**src/rtl/tlb_entry_writer.sv**
```systemverilog
`default_nettype none
// ============================================================================
//  Module      : tlb_entry_writer
//  Description : Snapshots the TLB CSRs on TLBWR/TLBFILL commit and drives
//                one formatted entry write into the TLB array.
//  Revision    : 1.0 - initial release
// ============================================================================
module tlb_entry_writer #(
    parameter int TLB_NUM = 16,
    parameter int IDX_W   = 4
) (
    input  logic              clk,
    input  logic              rst,
    input  logic              tlbwr_req,
    input  logic              tlbfill_req,
    input  logic [31:0]       csr_tlbidx,
    input  logic [31:0]       csr_tlbehi,
    input  logic [31:0]       csr_tlbelo0,
    input  logic [31:0]       csr_tlbelo1,
    input  logic [9:0]        csr_asid,
    input  logic [5:0]        csr_estat_ecode,
    input  logic              tlb_w_ready,
    output logic              busy,
    output logic              done,
    output logic              tlb_we,
    output logic [IDX_W-1:0]  tlb_w_index,
    output logic              tlb_w_e,
    output logic [18:0]       tlb_w_vppn,
    output logic [5:0]        tlb_w_ps,
    output logic [9:0]        tlb_w_asid,
    output logic              tlb_w_g,
    output logic [19:0]       tlb_w_ppn0,
    output logic [19:0]       tlb_w_ppn1,
    output logic [1:0]        tlb_w_plv0,
    output logic [1:0]        tlb_w_plv1,
    output logic [1:0]        tlb_w_mat0,
    output logic [1:0]        tlb_w_mat1,
    output logic              tlb_w_d0,
    output logic              tlb_w_d1,
    output logic              tlb_w_v0,
    output logic              tlb_w_v1
);

    localparam logic [5:0]       C_ECODE_TLBR = 6'h3F;
    localparam logic [IDX_W-1:0] C_FILL_LAST  = IDX_W'(TLB_NUM - 1);

    typedef enum logic [1:0] {
        ST_IDLE  = 2'd0,
        ST_WRITE = 2'd1,
        ST_DONE  = 2'd2
    } state_t;

    state_t           r_state;
    state_t           w_state_nxt;
    logic [IDX_W-1:0] r_fill_cnt;
    logic             w_capture;

    // Bits of the CSRs that are not part of a TLB entry.
    logic w_unused;
    assign w_unused = ^{csr_tlbidx[30], csr_tlbidx[23:IDX_W], csr_tlbehi[12:0],
                        csr_tlbelo0[31:28], csr_tlbelo0[7],
                        csr_tlbelo1[31:28], csr_tlbelo1[7]};

    assign w_capture = (r_state == ST_IDLE) && (tlbwr_req || tlbfill_req);

    always_ff @(posedge clk) begin
        if (rst) begin
            r_state <= ST_IDLE;
        end else begin
            r_state <= w_state_nxt;
        end
    end

    always_comb begin
        w_state_nxt = r_state;
        case (r_state)
            ST_IDLE:  if (tlbwr_req || tlbfill_req) w_state_nxt = ST_WRITE;
            ST_WRITE: if (tlb_w_ready)              w_state_nxt = ST_DONE;
            ST_DONE:  w_state_nxt = ST_IDLE;
            default:  w_state_nxt = ST_IDLE;
        endcase
    end

    // Round-robin victim pointer for TLBFILL, free-running in every state.
    always_ff @(posedge clk) begin
        if (rst) begin
            r_fill_cnt <= '0;
        end else if (r_fill_cnt == C_FILL_LAST) begin
            r_fill_cnt <= '0;
        end else begin
            r_fill_cnt <= r_fill_cnt + 1'b1;
        end
    end

    always_ff @(posedge clk) begin
        if (rst) begin
            tlb_w_index <= '0;
            tlb_w_e     <= 1'b0;
            tlb_w_vppn  <= '0;
            tlb_w_ps    <= '0;
            tlb_w_asid  <= '0;
            tlb_w_g     <= 1'b0;
            tlb_w_ppn0  <= '0;
            tlb_w_ppn1  <= '0;
            tlb_w_plv0  <= '0;
            tlb_w_plv1  <= '0;
            tlb_w_mat0  <= '0;
            tlb_w_mat1  <= '0;
            tlb_w_d0    <= 1'b0;
            tlb_w_d1    <= 1'b0;
            tlb_w_v0    <= 1'b0;
            tlb_w_v1    <= 1'b0;
        end else if (w_capture) begin
            // TLBWR wins when both commit together.
            tlb_w_index <= tlbwr_req ? csr_tlbidx[IDX_W-1:0] : r_fill_cnt;
            tlb_w_e     <= (csr_estat_ecode == C_ECODE_TLBR) ? 1'b1 : ~csr_tlbidx[31];
            tlb_w_vppn  <= csr_tlbehi[31:13];
            tlb_w_ps    <= csr_tlbidx[29:24];
            tlb_w_asid  <= csr_asid;
            tlb_w_g     <= csr_tlbelo0[6] & csr_tlbelo1[6];
            tlb_w_ppn0  <= csr_tlbelo0[27:8];
            tlb_w_ppn1  <= csr_tlbelo1[27:8];
            tlb_w_plv0  <= csr_tlbelo0[3:2];
            tlb_w_plv1  <= csr_tlbelo1[3:2];
            tlb_w_mat0  <= csr_tlbelo0[5:4];
            tlb_w_mat1  <= csr_tlbelo1[5:4];
            tlb_w_d0    <= csr_tlbelo0[1];
            tlb_w_d1    <= csr_tlbelo1[1];
            tlb_w_v0    <= csr_tlbelo0[0];
            tlb_w_v1    <= csr_tlbelo1[0];
        end
    end

    assign tlb_we = (r_state == ST_WRITE);
    assign done   = (r_state == ST_DONE);
    assign busy   = (r_state != ST_IDLE);

endmodule
`default_nettype wire

```
**config.mk**
```make
export PLATFORM = ihp-sg13g2
export DESIGN_NAME = tlb_entry_writer
export DESIGN_NICKNAME = d
export VERILOG_FILES = /design/src/rtl/tlb_entry_writer.sv
export SDC_FILE = /design/constraint.sdc
export NUM_CORES = 1
export LEC_CHECK = 0
export BUFFER_PORTS_ARGS = -buffer_cell sg13g2_buf_1
export CAP_MARGIN = 20
export CELL_PAD_IN_SITES_DETAIL_PLACEMENT = 1
export CELL_PAD_IN_SITES_GLOBAL_PLACEMENT = 1
export CORE_MARGIN = 20
export CORE_UTILIZATION = 39
export CTS_CLUSTER_SIZE = 8
export DETAILED_ROUTE_END_ITERATION = 6
export HOLD_SLACK_MARGIN = 0.02
export PLACE_DENSITY = 0.92
export SKIP_LAST_GASP = 1
export SLEW_MARGIN = 0
export SYNTH_ARGS = -nofsm -noshare
export SYNTH_HDL_FRONTEND = slang
export SYNTH_SLANG_ARGS = --single-unit
```
**constraint.sdc**
```tcl
create_clock -name clk -period 2.38 [get_ports clk]
set_clock_uncertainty 0.1 [all_clocks]
set_input_delay 0.238 -clock clk [delete_from_list [all_inputs] [get_ports clk]]
set_output_delay 0.238 -clock clk [all_outputs]
set_load 0.1 [all_outputs]
```
==> impl_metrics.json, run 1 <==
{
  "cellLeakagePower_uw": 0.478,
  "violations": "fanout limit",
  "io_pins": 245,
  "cap_viol_max_count": 0,
  "tightest_slew_ns": 0.630,
  "rsz0062_at_grt": "false",
  "fin_crit_sh_pct": 69.1,
  "critPathCaptureType": "flop",
  "grt_pass1_wl_mm": 41.0,
  "hold_path_class": "input port to flop",
  "first_iter_violations": 479,
  "peakVddDrop_mv": 8.94,
  "critPathKind": "flop to flop",
  "wl_metal2_mm": 16.0,
  "pre_cts_slack_ns": 0.686,
  "route.metal4.wl_um": 888,
  "root_buffer": "buf_8",
  "hold_viol": 0,
  "gp_congestion": 0.602,
  "p_per_area_nw_per_um2": 402,
  "synth-seq-cells": 99,
  "avgSynthCellArea_um2": 17.8,
  "drc": 0,
  "track_usage_pct": 10.8,
  "h-tree-depth": 4,
  "cts_setup_buffers": 0,
  "routed-via-count": 5017,
  "ys_seq_area_share_pct": 59.6,
  "power_uw": 4950,
  "ys_types": 24,
  "slew_headroom_pct": 74.9,
  "cts_buffer_depth": 2,
  "arrival_ns": 1.71,
  "cts_tree": "done",
  "timing.final.ws_setup_ns": 0.736,
  "drive_gt1_share_pct": 3.54,
  "finalSetupViolCount": 0,
  "synthCells": 458,
  "hpwl_mm": 19.6,
  "mostFrequentLayoutCells": "buf_1 (272), dfrbpq_1 (99), tiehi (99)",
  "area_growth_pct": 51.2,
  "antenna_found_initial": 0,
  "final_common_cell": "buf_1",
  "cts_resized": 0,
  "syn_area_um2": 8140,
  "fin_setup_tns_ns": 0,
  "fanout_violations": 1,
  "core_area_um2": 20100,
  "rows": 37,
  "fin_area_um2": 12300,
  "r2r_cells": 7,
  "n_tap_cell": 0,
  "period_minus_slack_ns": 1.64,
  "grt_max_degree": 17,
  "maxSlewViolCount": 0,
  "ff2ff_setup_slack_ns": 0.74,
  "seqCellArea_um2": 4850,
  "cts.sink_count": 99,
  "required_ns": 2.44,
  "ys_warn_count": 1,
  "num_antenna_cells": 0,
  "gr-total-overflow": 0,
  "initial_core_util_pct": 40.4,
  "grt_pass1_vias": 5222,
  "final_antenna_net_count": 0,
  "die_y_um": 184,
  "cts_buffers": 17,
  "fillCellCount": 1366,
  "placed_area_um2": 10500,
  "viasPerCell": 5.73,
  "dieArea_um2": 34000,
  "wl_per_cell_um": 31.5,
  "dr.pass1.iters": 4,
  "hold_depth": 3,
  "status": "finished, violations left",
  "fmax_mhz": 608,
  "dieWidth_um": 184,
  "wl_mm": 27.6,
  "cp-start-kind": "flop",
  "worst_setup_hold_path_clk_slew_ns": 0.03,
  "wl_metal3_mm": 10.7,
  "multi_input_area_um2": 2810,
  "nets": 1014,
  "cp_max_fo": 8,
  "port_buffers": 200,
  "clk_latency_ns": 0.29
}
-- path summary, 6_finish.rpt --
kind | start | end
setup / recovery | r_state[1]$_SDFFE_PP0P_ | tlb_w_ppn1[14]$_SDFFE_PP0P_
hold / removal | csr_tlbelo1[23] | tlb_w_ppn1[15]$_SDFFE_PP0P_
setup reg to reg | r_state[1]$_SDFFE_PP0P_ | tlb_w_ppn1[14]$_SDFFE_PP0P_
hold reg to reg | tlb_w_index[0]$_SDFFE_PP0P_ | tlb_w_index[0]$_SDFFE_PP0P_
-- routing by layer --
| metal | track usage (%) | part of all wire [%] |
|---|---|---|
| Metal2 | 30.7 | 58 |
| Metal5 | 0 | 0 |
| Metal4 | 0.493 | 3.2 |
| Metal3 | 14.2 | 39 |
-- power by group --
part / switching (µW) / internal (µW)
registers: 48.2 / 2410
clock network: 525 / 1020
logic: 725 / 214
total: 1300 / 3650
-- synth_stat cells --
cell type	n	share of area, %
xor2_1	2	0.36
o21ai_1	88	9.8
nand2b_1	1	0.11
buf_2	28	3.1
and3_1	1	0.16
a21oi_1	93	10
or2_1	1	0.11
nor3_1	8	0.89
buf_1	23	2.0
inv_1	2	0.13
xnor2_1	1	0.18
nor2_1	5	0.45
tiehi	1	0.089
mux2_1	4	0.89
nor2b_1	3	0.33
and4_1	1	0.18
nand4_1	1	0.13
nand3_1	89	9.9
dfrbpq_1	99	60
and2_1	1	0.11
a221oi_1	1	0.18
nor2_2	1	0.13
buf_8	2	0.58
nand2_1	2	0.18
-- worst max-delay path, stage by stage (launching register included) --
cell and delay [ns]:
dfrbpq_1 0.19, nor2_2 0.17, buf_1 0.21, buf_1 0.22, buf_1 0.20, buf_1 0.20
nand3_1 0.13, a21oi_1 0.09
-- sequential cells by signal, summed over array words and instances, names as in the netlist, 2 cells and up --
register / cells
tlb_w_mat0: 2
tlb_w_ppn0: 20
r_fill_cnt: 4
tlb_w_vppn: 19
tlb_w_index: 4
tlb_w_asid: 10
tlb_w_mat1: 2
tlb_w_ppn1: 20
tlb_w_plv0: 2
tlb_w_plv1: 2
tlb_w_ps: 6
r_state: 2
-- cell families after synthesis --
family | after synthesis | share of synthesized area [%]
AO/OA/AOI/OAI | 182 | 20.3
AND/OR/NAND/NOR | 114 | 12.7
flip-flops | 99 | 59.6
buffers and inverters | 55 | 5.88
multiplexers | 4 | 0.891
XOR/XNOR | 3 | 0.535
other | 1 | 0.0891
-- timing repair --
action                     in CTS  in global routing
hold endpoints to repair       58                  0
setup endpoints to repair       0                  0
hold buffers                   58                  0
-- layout make-up --
class | count | area share (%)
timing repair buffer | 343 | 25.2
clock inverter | 13 | 0.575
multi-input combinational | 303 | 22.8
tie | 99 | 5.84
sequential | 99 | 39.4
inverter | 2 | 0.0884
clock buffer | 17 | 6.09
-- stage by stage --
| step | cells | hold slack [ns] | util (%) |
|---|---|---|---|
| floorplan | 556 | 0.184 | - |
| global placement | 788 | 0.182 | 52.3 |
| detailed placement | 788 | 0.181 | 52.3 |
| CTS | 876 | 0.0209 | 61.1 |
| global route | 876 | 0.0220 | 61.1 |
| finish | 876 | 0.0326 | 61.1 |
Power figures use the tool's default switching activity.
==> inputs of run 2 (changes only) <==
--- a/config.mk
+++ b/config.mk
@@ -10,11 +10,11 @@
 export CELL_PAD_IN_SITES_DETAIL_PLACEMENT = 1
 export CELL_PAD_IN_SITES_GLOBAL_PLACEMENT = 1
 export CORE_MARGIN = 20
-export CORE_UTILIZATION = 39
+export CORE_UTILIZATION = 33
 export CTS_CLUSTER_SIZE = 8
 export DETAILED_ROUTE_END_ITERATION = 6
 export HOLD_SLACK_MARGIN = 0.02
-export PLACE_DENSITY = 0.92
+export PLACE_DENSITY = 0.83
 export SKIP_LAST_GASP = 1
 export SLEW_MARGIN = 0
 export SYNTH_ARGS = -nofsm -noshare
==> constraint.sdc (replaced) <==
create_clock -name clk -period 1.5 [get_ports clk]
set_clock_uncertainty 0.1 [all_clocks]
set_input_delay 0.15 -clock clk [delete_from_list [all_inputs] [get_ports clk]]
set_output_delay 0.15 -clock clk [all_outputs]
set_load 0.1 [all_outputs]
==> run 2 against run 1 <==
Effect of this change:
- maximum frequency is 18% higher
- non-clock buffer count is 36 higher
- via count is 1.2% higher
- largest power group unchanged
- largest cell class unchanged
- critical path type unchanged
- cell count is 4.1% higher
- flip-flop and latch count stayed put
- the flow still finishes with violations (fanout limit)
- clock-buffer cell count stayed put
- die area is 14% higher
- routed wire length is 2.9% higher
- core utilization is 6.5 points lower
- worst setup slack worse by 0.62 ns
- clock power is 58% higher
==> impl_metrics.json, run 2 (synthesis results as in run 1) <==
{
  "fin_crit_sh_pct": 92.5,
  "peakVddDrop_mv": 7.48,
  "grt_pass1_wl_mm": 42.0,
  "n_tap_cell": 0,
  "antenna_found_initial": 0,
  "busiest_layer": "Metal2",
  "grt_max_degree": 17,
  "wl_metal2_mm": 16.6,
  "cts.sink_count": 99,
  "tightest_slew_ns": 0.463,
  "fin_area_um2": 12900,
  "placed_area_um2": 10600,
  "critPathCaptureType": "flop",
  "dieWidth_um": 197,
  "slew_headroom_pct": 81.5,
  "routed-via-count": 5075,
  "track_usage_pct": 9.76,
  "viasPerCell": 5.56,
  "hold_viol": 0,
  "gr-usage-metal4_pct": 0.559,
  "cp_max_fo": 8,
  "cp-start-kind": "flop",
  "period_minus_slack_ns": 1.39,
  "dr.pass1.iters": 4,
  "use_metal3_pct": 12.7,
  "wl_mm": 28.4,
  "initial_core_util_pct": 34.4,
  "core_area_um2": 23700,
  "finalSetupViolCount": 0,
  "final_antenna_net_count": 0,
  "drc": 0,
  "required_ns": 1.56,
  "h-tree-depth": 4,
  "dieArea_um2": 38800,
  "status": "finished, violations left",
  "crit_top_cell": "buf_1",
  "p_per_area_nw_per_um2": 611,
  "timing.final.ws_setup_ns": 0.112,
  "cpMaxStageDelayCell": "buf_1",
  "cap_viol_max_count": 0,
  "rsz0062_at_grt": "false",
  "cp_cell_sequence": "nor2_2 > buf_1 > buf_1 > buf_1 > a21oi_1 > nor3_1",
  "wl_metal3_mm": 10.7,
  "violations": "fanout limit",
  "num_antenna_cells": 0,
  "cellLeakagePower_uw": 0.666,
  "drive_gt1_share_pct": 4.28,
  "worst_setup_hold_path_clk_slew_ns": 0.03,
  "hold_path_class": "input port to flop",
  "hpwl_mm": 19.3,
  "pre_cts_slack_ns": 0.132,
  "root_buffer": "buf_8",
  "clk_latency_ns": 0.30,
  "reg_top3": "tlb_w_ppn0 (20), tlb_w_ppn1 (20), tlb_w_vppn (19)",
  "cts_tree": "done",
  "fin_cells": 912,
  "hold_slack_ns": 0.0454,
  "maxSlewViolCount": 0,
  "gp_congestion": 0.570,
  "max_stage_delay_ns": 0.23,
  "grt_pass1_vias": 5331,
  "cp_top_family": "buffers and inverters",
  "fanout_violations": 1,
  "route.metal4.wl_mm": 1.10,
  "die_y_um": 197,
  "critPathKind": "flop to flop",
  "wl_per_cell_um": 31.2,
  "fin_setup_tns_ns": 0,
  "arrival_ns": 1.45,
  "area_growth_pct": 58.8,
  "first_iter_violations": 339,
  "rows": 40,
  "gr-total-overflow": 0,
  "path_buf_inv": 3,
  "metal2_usage_pct": 27.6,
  "mostFrequentLayoutCells": "buf_1 (265), dfrbpq_1 (99), tiehi (99)",
  "cts_buffer_depth": 2,
  "fmax_mhz": 721,
  "cts_buffers": 17,
  "port_buffers": 200,
  "io_pins": 245,
  "dpl.cell_count": 788,
  "nets": 1050,
  "final_common_cell": "buf_1"
}
==> run 2: cell count changes in the layout (fill, tap and decap cells not counted) <==
| cell | delta |
|---|---|
| dlygate4sd3_1 | +35 |
| buf_1 | -7 |
| buf_8 | +1 |
| buf_2 | +5 |
| buf_4 | +2 |
==> run 2: worst paths after layout <==
check / startpoint / end / slack [ns] / cells past startpoint
max: r_state[0]$_SDFFE_PP0P_ / tlb_w_index[2]$_SDFFE_PP0P_ / 0.11 / 6
min: csr_tlbidx[31] / tlb_w_e$_SDFFE_PP0P_ / 0.05 / 3
max reg2reg: r_state[0]$_SDFFE_PP0P_ / tlb_w_index[2]$_SDFFE_PP0P_ / 0.11 / 6
min reg2reg: tlb_w_index[3]$_SDFFE_PP0P_ / tlb_w_index[3]$_SDFFE_PP0P_ / 0.19 / 2
==> run 2: final cells by class <==
class / instances / area (µm²)
Fill cell: 1632 / 10700
Sequential cell: 99 / 4850
Timing Repair Buffer: 379 / 3720
Multi-Input combinational cell: 303 / 2810
Clock buffer: 17 / 749
Tie cell: 99 / 719
Clock inverter: 13 / 70.8
Inverter: 2 / 10.9
==> run 2: timing repair <==
| action | CTS | global route |
|---|---|---|
| setup endpoints to repair | 1 | 5 |
| endpoints found under the hold margin | 91 | 0 |
| hold buffers | 93 | 0 |
| pin swaps | 1 | 0 |
| setup buffers | 1 | 0 |
| gates resized for setup | 0 | 2 |
==> run 2: stage by stage <==
step / power [µW] / util, %
after global routing: 8160 / 54.6
final: 7900 / 54.6
after global placement: 5260 / 44.7
after floorplan: 4940 / -
after detailed placement: 5300 / 44.7
after CTS: 7910 / 54.6
==> run 2: power by group <==
group | switching (µW) | internal (µW) | total [µW]
combinational | 1150 | 400 | 1550
clock | 822 | 1620 | 2450
sequential | 75.6 | 3820 | 3900
==> run 2: layer usage <==
| metal | vias to the layer above | share of wire (%) |
|---|---|---|
| Metal3 | 128 | 38 |
| Metal5 | - | 0 |
| Metal4 | 0 | 3.9 |
| Metal2 | 2418 | 58 |
| Metal1 | 2529 | - |
==> run 2: tightest hold or removal path: cells and delay by family <==
kind / cells / cell delay, ns
compound gates: 1 / 0.08
simple gates: 1 / 0.12
buf+inv: 1 / 0.05
==> inputs of run 3 (changes only) <==
--- a/config.mk
+++ b/config.mk
@@ -11,10 +11,12 @@
 export CELL_PAD_IN_SITES_GLOBAL_PLACEMENT = 1
 export CORE_MARGIN = 20
 export CORE_UTILIZATION = 33
+export CTS_CLUSTER_DIAMETER = 150
 export CTS_CLUSTER_SIZE = 8
 export DETAILED_ROUTE_END_ITERATION = 6
 export HOLD_SLACK_MARGIN = 0.02
 export PLACE_DENSITY = 0.83
+export SETUP_SLACK_MARGIN = 0.3
 export SKIP_LAST_GASP = 1
 export SLEW_MARGIN = 0
 export SYNTH_ARGS = -nofsm -noshare
==> run 3 against run 2 <==
Effect of this change:
- the run still ends with fanout limit unresolved
- sequential power about the same
- core utilization up 1.7 points
- power increased by 1.6%
- cell count grew 1.6%
- hold slack improved by 0.045 ns
- first-iteration DRC count increased by 24%
- critical path depth unchanged
- register-to-register slack improved by 0.24 ns
- combinational power increased by 8%
- global-route usage rose by 0.087 points
- worst setup slack better by 0.19 ns
- routed wire length up 1.2%
- largest power group unchanged
- highest routed layer unchanged
==> impl_metrics.json, run 3 (synthesis results as in run 1) <==
{
  "finalSetupViolCount": 0,
  "p_int_uw": 5940,
  "critPathKind": "flop to output pin",
  "status": "finished, violations left",
  "p_per_area_nw_per_um2": 601,
  "initial_core_util_pct": 34.4,
  "fillCellCount": 1578,
  "max_stage_delay_ns": 0.19,
  "cts_tree": "done",
  "rows": 40,
  "tightest_slew_ns": 0.463,
  "fmax_mhz": 833,
  "power_uw": 8020,
  "hold_depth": 4,
  "area_growth_pct": 63.8,
  "cellLeakagePower_uw": 0.652,
  "antenna_found_initial": 0,
  "fin_setup_tns_ns": 0,
  "wl_mm": 28.8,
  "first_iter_violations": 419,
  "wl_per_cell_um": 31.0,
  "worst_setup_hold_path_clk_slew_ns": 0.03,
  "io_pins": 245,
  "required_ns": 1.25,
  "grt_max_degree": 17,
  "gp_congestion": 0.580,
  "drc": 0,
  "reg_top3": "tlb_w_ppn0 (20), tlb_w_ppn1 (20), tlb_w_vppn (19)",
  "cts.sink_count": 99,
  "n_tap_cell": 0,
  "dieArea_um2": 38800,
  "viasPerCell": 5.60,
  "mostFrequentLayoutCells": "buf_1 (253), tiehi (99), dfrbpq_1 (97)",
  "path_buf_inv": 5,
  "r2r_cells": 7,
  "port_buffers": 200,
  "nets": 1065,
  "violations": "fanout limit",
  "cts_buffer_depth": 2,
  "clkPwrFrac_pct": 30.5,
  "utilization_pct": 56.4,
  "hold_viol": 0,
  "final_antenna_net_count": 0,
  "route.metal4.wl_mm": 1.00,
  "wl_metal3_mm": 10.7,
  "cp-start-kind": "flop",
  "clk_latency_ns": 0.30,
  "critPathCaptureType": "output pin",
  "p_switching_uw": 2080,
  "grt_pass1_wl_mm": 42.5,
  "final_common_cell": "buf_1",
  "power_frac_seq_pct": 48.6,
  "track_usage_pct": 9.85,
  "routed-via-count": 5188,
  "grt_pass1_vias": 5314,
  "dieWidth_um": 197,
  "slew_headroom_pct": 81.5,
  "cap_viol_max_count": 0,
  "dr.pass1.iters": 4,
  "fanout_violations": 1,
  "h-tree-depth": 4,
  "core_area_um2": 23700,
  "cts_buffers": 17,
  "wl_metal2_mm": 17.1,
  "crit_top_cell": "buf_16",
  "timing.final.ws_setup_ns": 0.300,
  "cp_top_family": "buffers and inverters",
  "p_comb_share_pct": 20.8,
  "root_buffer": "buf_8",
  "num_antenna_cells": 0,
  "worst-path-stages": 6,
  "drive_gt1_share_pct": 7.77,
  "fin_crit_sh_pct": 80.0,
  "rsz0062_at_grt": "true",
  "switching_share_pct": 25.9,
  "cpMaxStageDelayCell": "dfrbpq_2",
  "hpwl_mm": 20.0,
  "arrival_ns": 0.95,
  "cp_cell_sequence": "nor2_2 > inv_2 > buf_8 > buf_16 > buf_16 > buf_16",
  "pre_cts_slack_ns": 0.109,
  "period_minus_slack_ns": 1.20,
  "maxSlewViolCount": 0,
  "gr-total-overflow": 0,
  "hold_path_class": "input port to flop",
  "peakVddDrop_mv": 5.60,
  "cp_max_fo": 6,
  "die_y_um": 197
}
==> run 3: cell count changes in the layout (fill, tap and decap cells not counted), sizes merged <==
cell	change
buf	+14
dlygate4sd3	+1
==> run 3: power by group through the flow <==
stage,Combinational [µW],Sequential [µW],Clock [µW]
final,1670,3900,2450
after global routing,1760,3920,2600
after CTS,1570,3900,2500
after detailed placement,1380,3930,0
after global placement,1340,3920,0
after floorplan,378,4570,0
==> run 3: per-stage QoR <==
step	cell area [µm²]	instances	hold WS, ns
after global routing	13300	927	0.103
final	13300	927	0.0899
after detailed placement	10600	794	0.195
after CTS	13100	920	0.0786
after floorplan	8860	556	0.159
after global placement	10600	793	0.185
==> run 3: repair_timing <==
action,in CTS,in global routing
gates resized for setup,23,41
pin swaps,1,9
setup endpoints to repair,81,78
setup buffers,2,7
endpoints found under the hold margin,91,0
hold buffers,94,0
==> run 3: final cells by class <==
type                            instances  area [µm²]  share of cell area (%)
Tie cell                               99         719                    5.39
Sequential cell                        99        4850                    36.4
Timing Repair Buffer                  394        4110                    30.8
Clock inverter                         13        70.8                   0.530
Inverter                                2        12.7                  0.0952
Multi-Input combinational cell        303        2820                    21.2
Clock buffer                           17         749                    5.62
==> run 3: worst min-delay path: cells and delay by family <==
family,cells,cell delay (ns)
buffers and inverters,1,0.05
muxes,1,0.09
and+or+nand+nor,2,0.12
==> run 3: path summary, 6_finish.rpt <==
kind	slack, ns	start	end
worst min register to register	0.20	tlb_w_index[3]$_SDFFE_PP0P_	tlb_w_index[3]$_SDFFE_PP0P_
worst max-delay path	0.30	r_state[1]$_SDFFE_PP0P_	busy
worst min-delay path	0.09	csr_tlbidx[0]	tlb_w_index[0]$_SDFFE_PP0P_
worst max register to register	0.35	r_state[1]$_SDFFE_PP0P_	tlb_w_vppn[3]$_SDFFE_PP0P_
==> run 3: per-layer routing <==
metal / vias to the layer above / part of all wire [%] / track usage (%)
Metal3: 151 / 37 / 12.6
Metal2: 2471 / 60 / 28.5
Metal5: - / 0 / 0
Metal4: 0 / 3.5 / 0.194
Metal1: 2566 / - / -
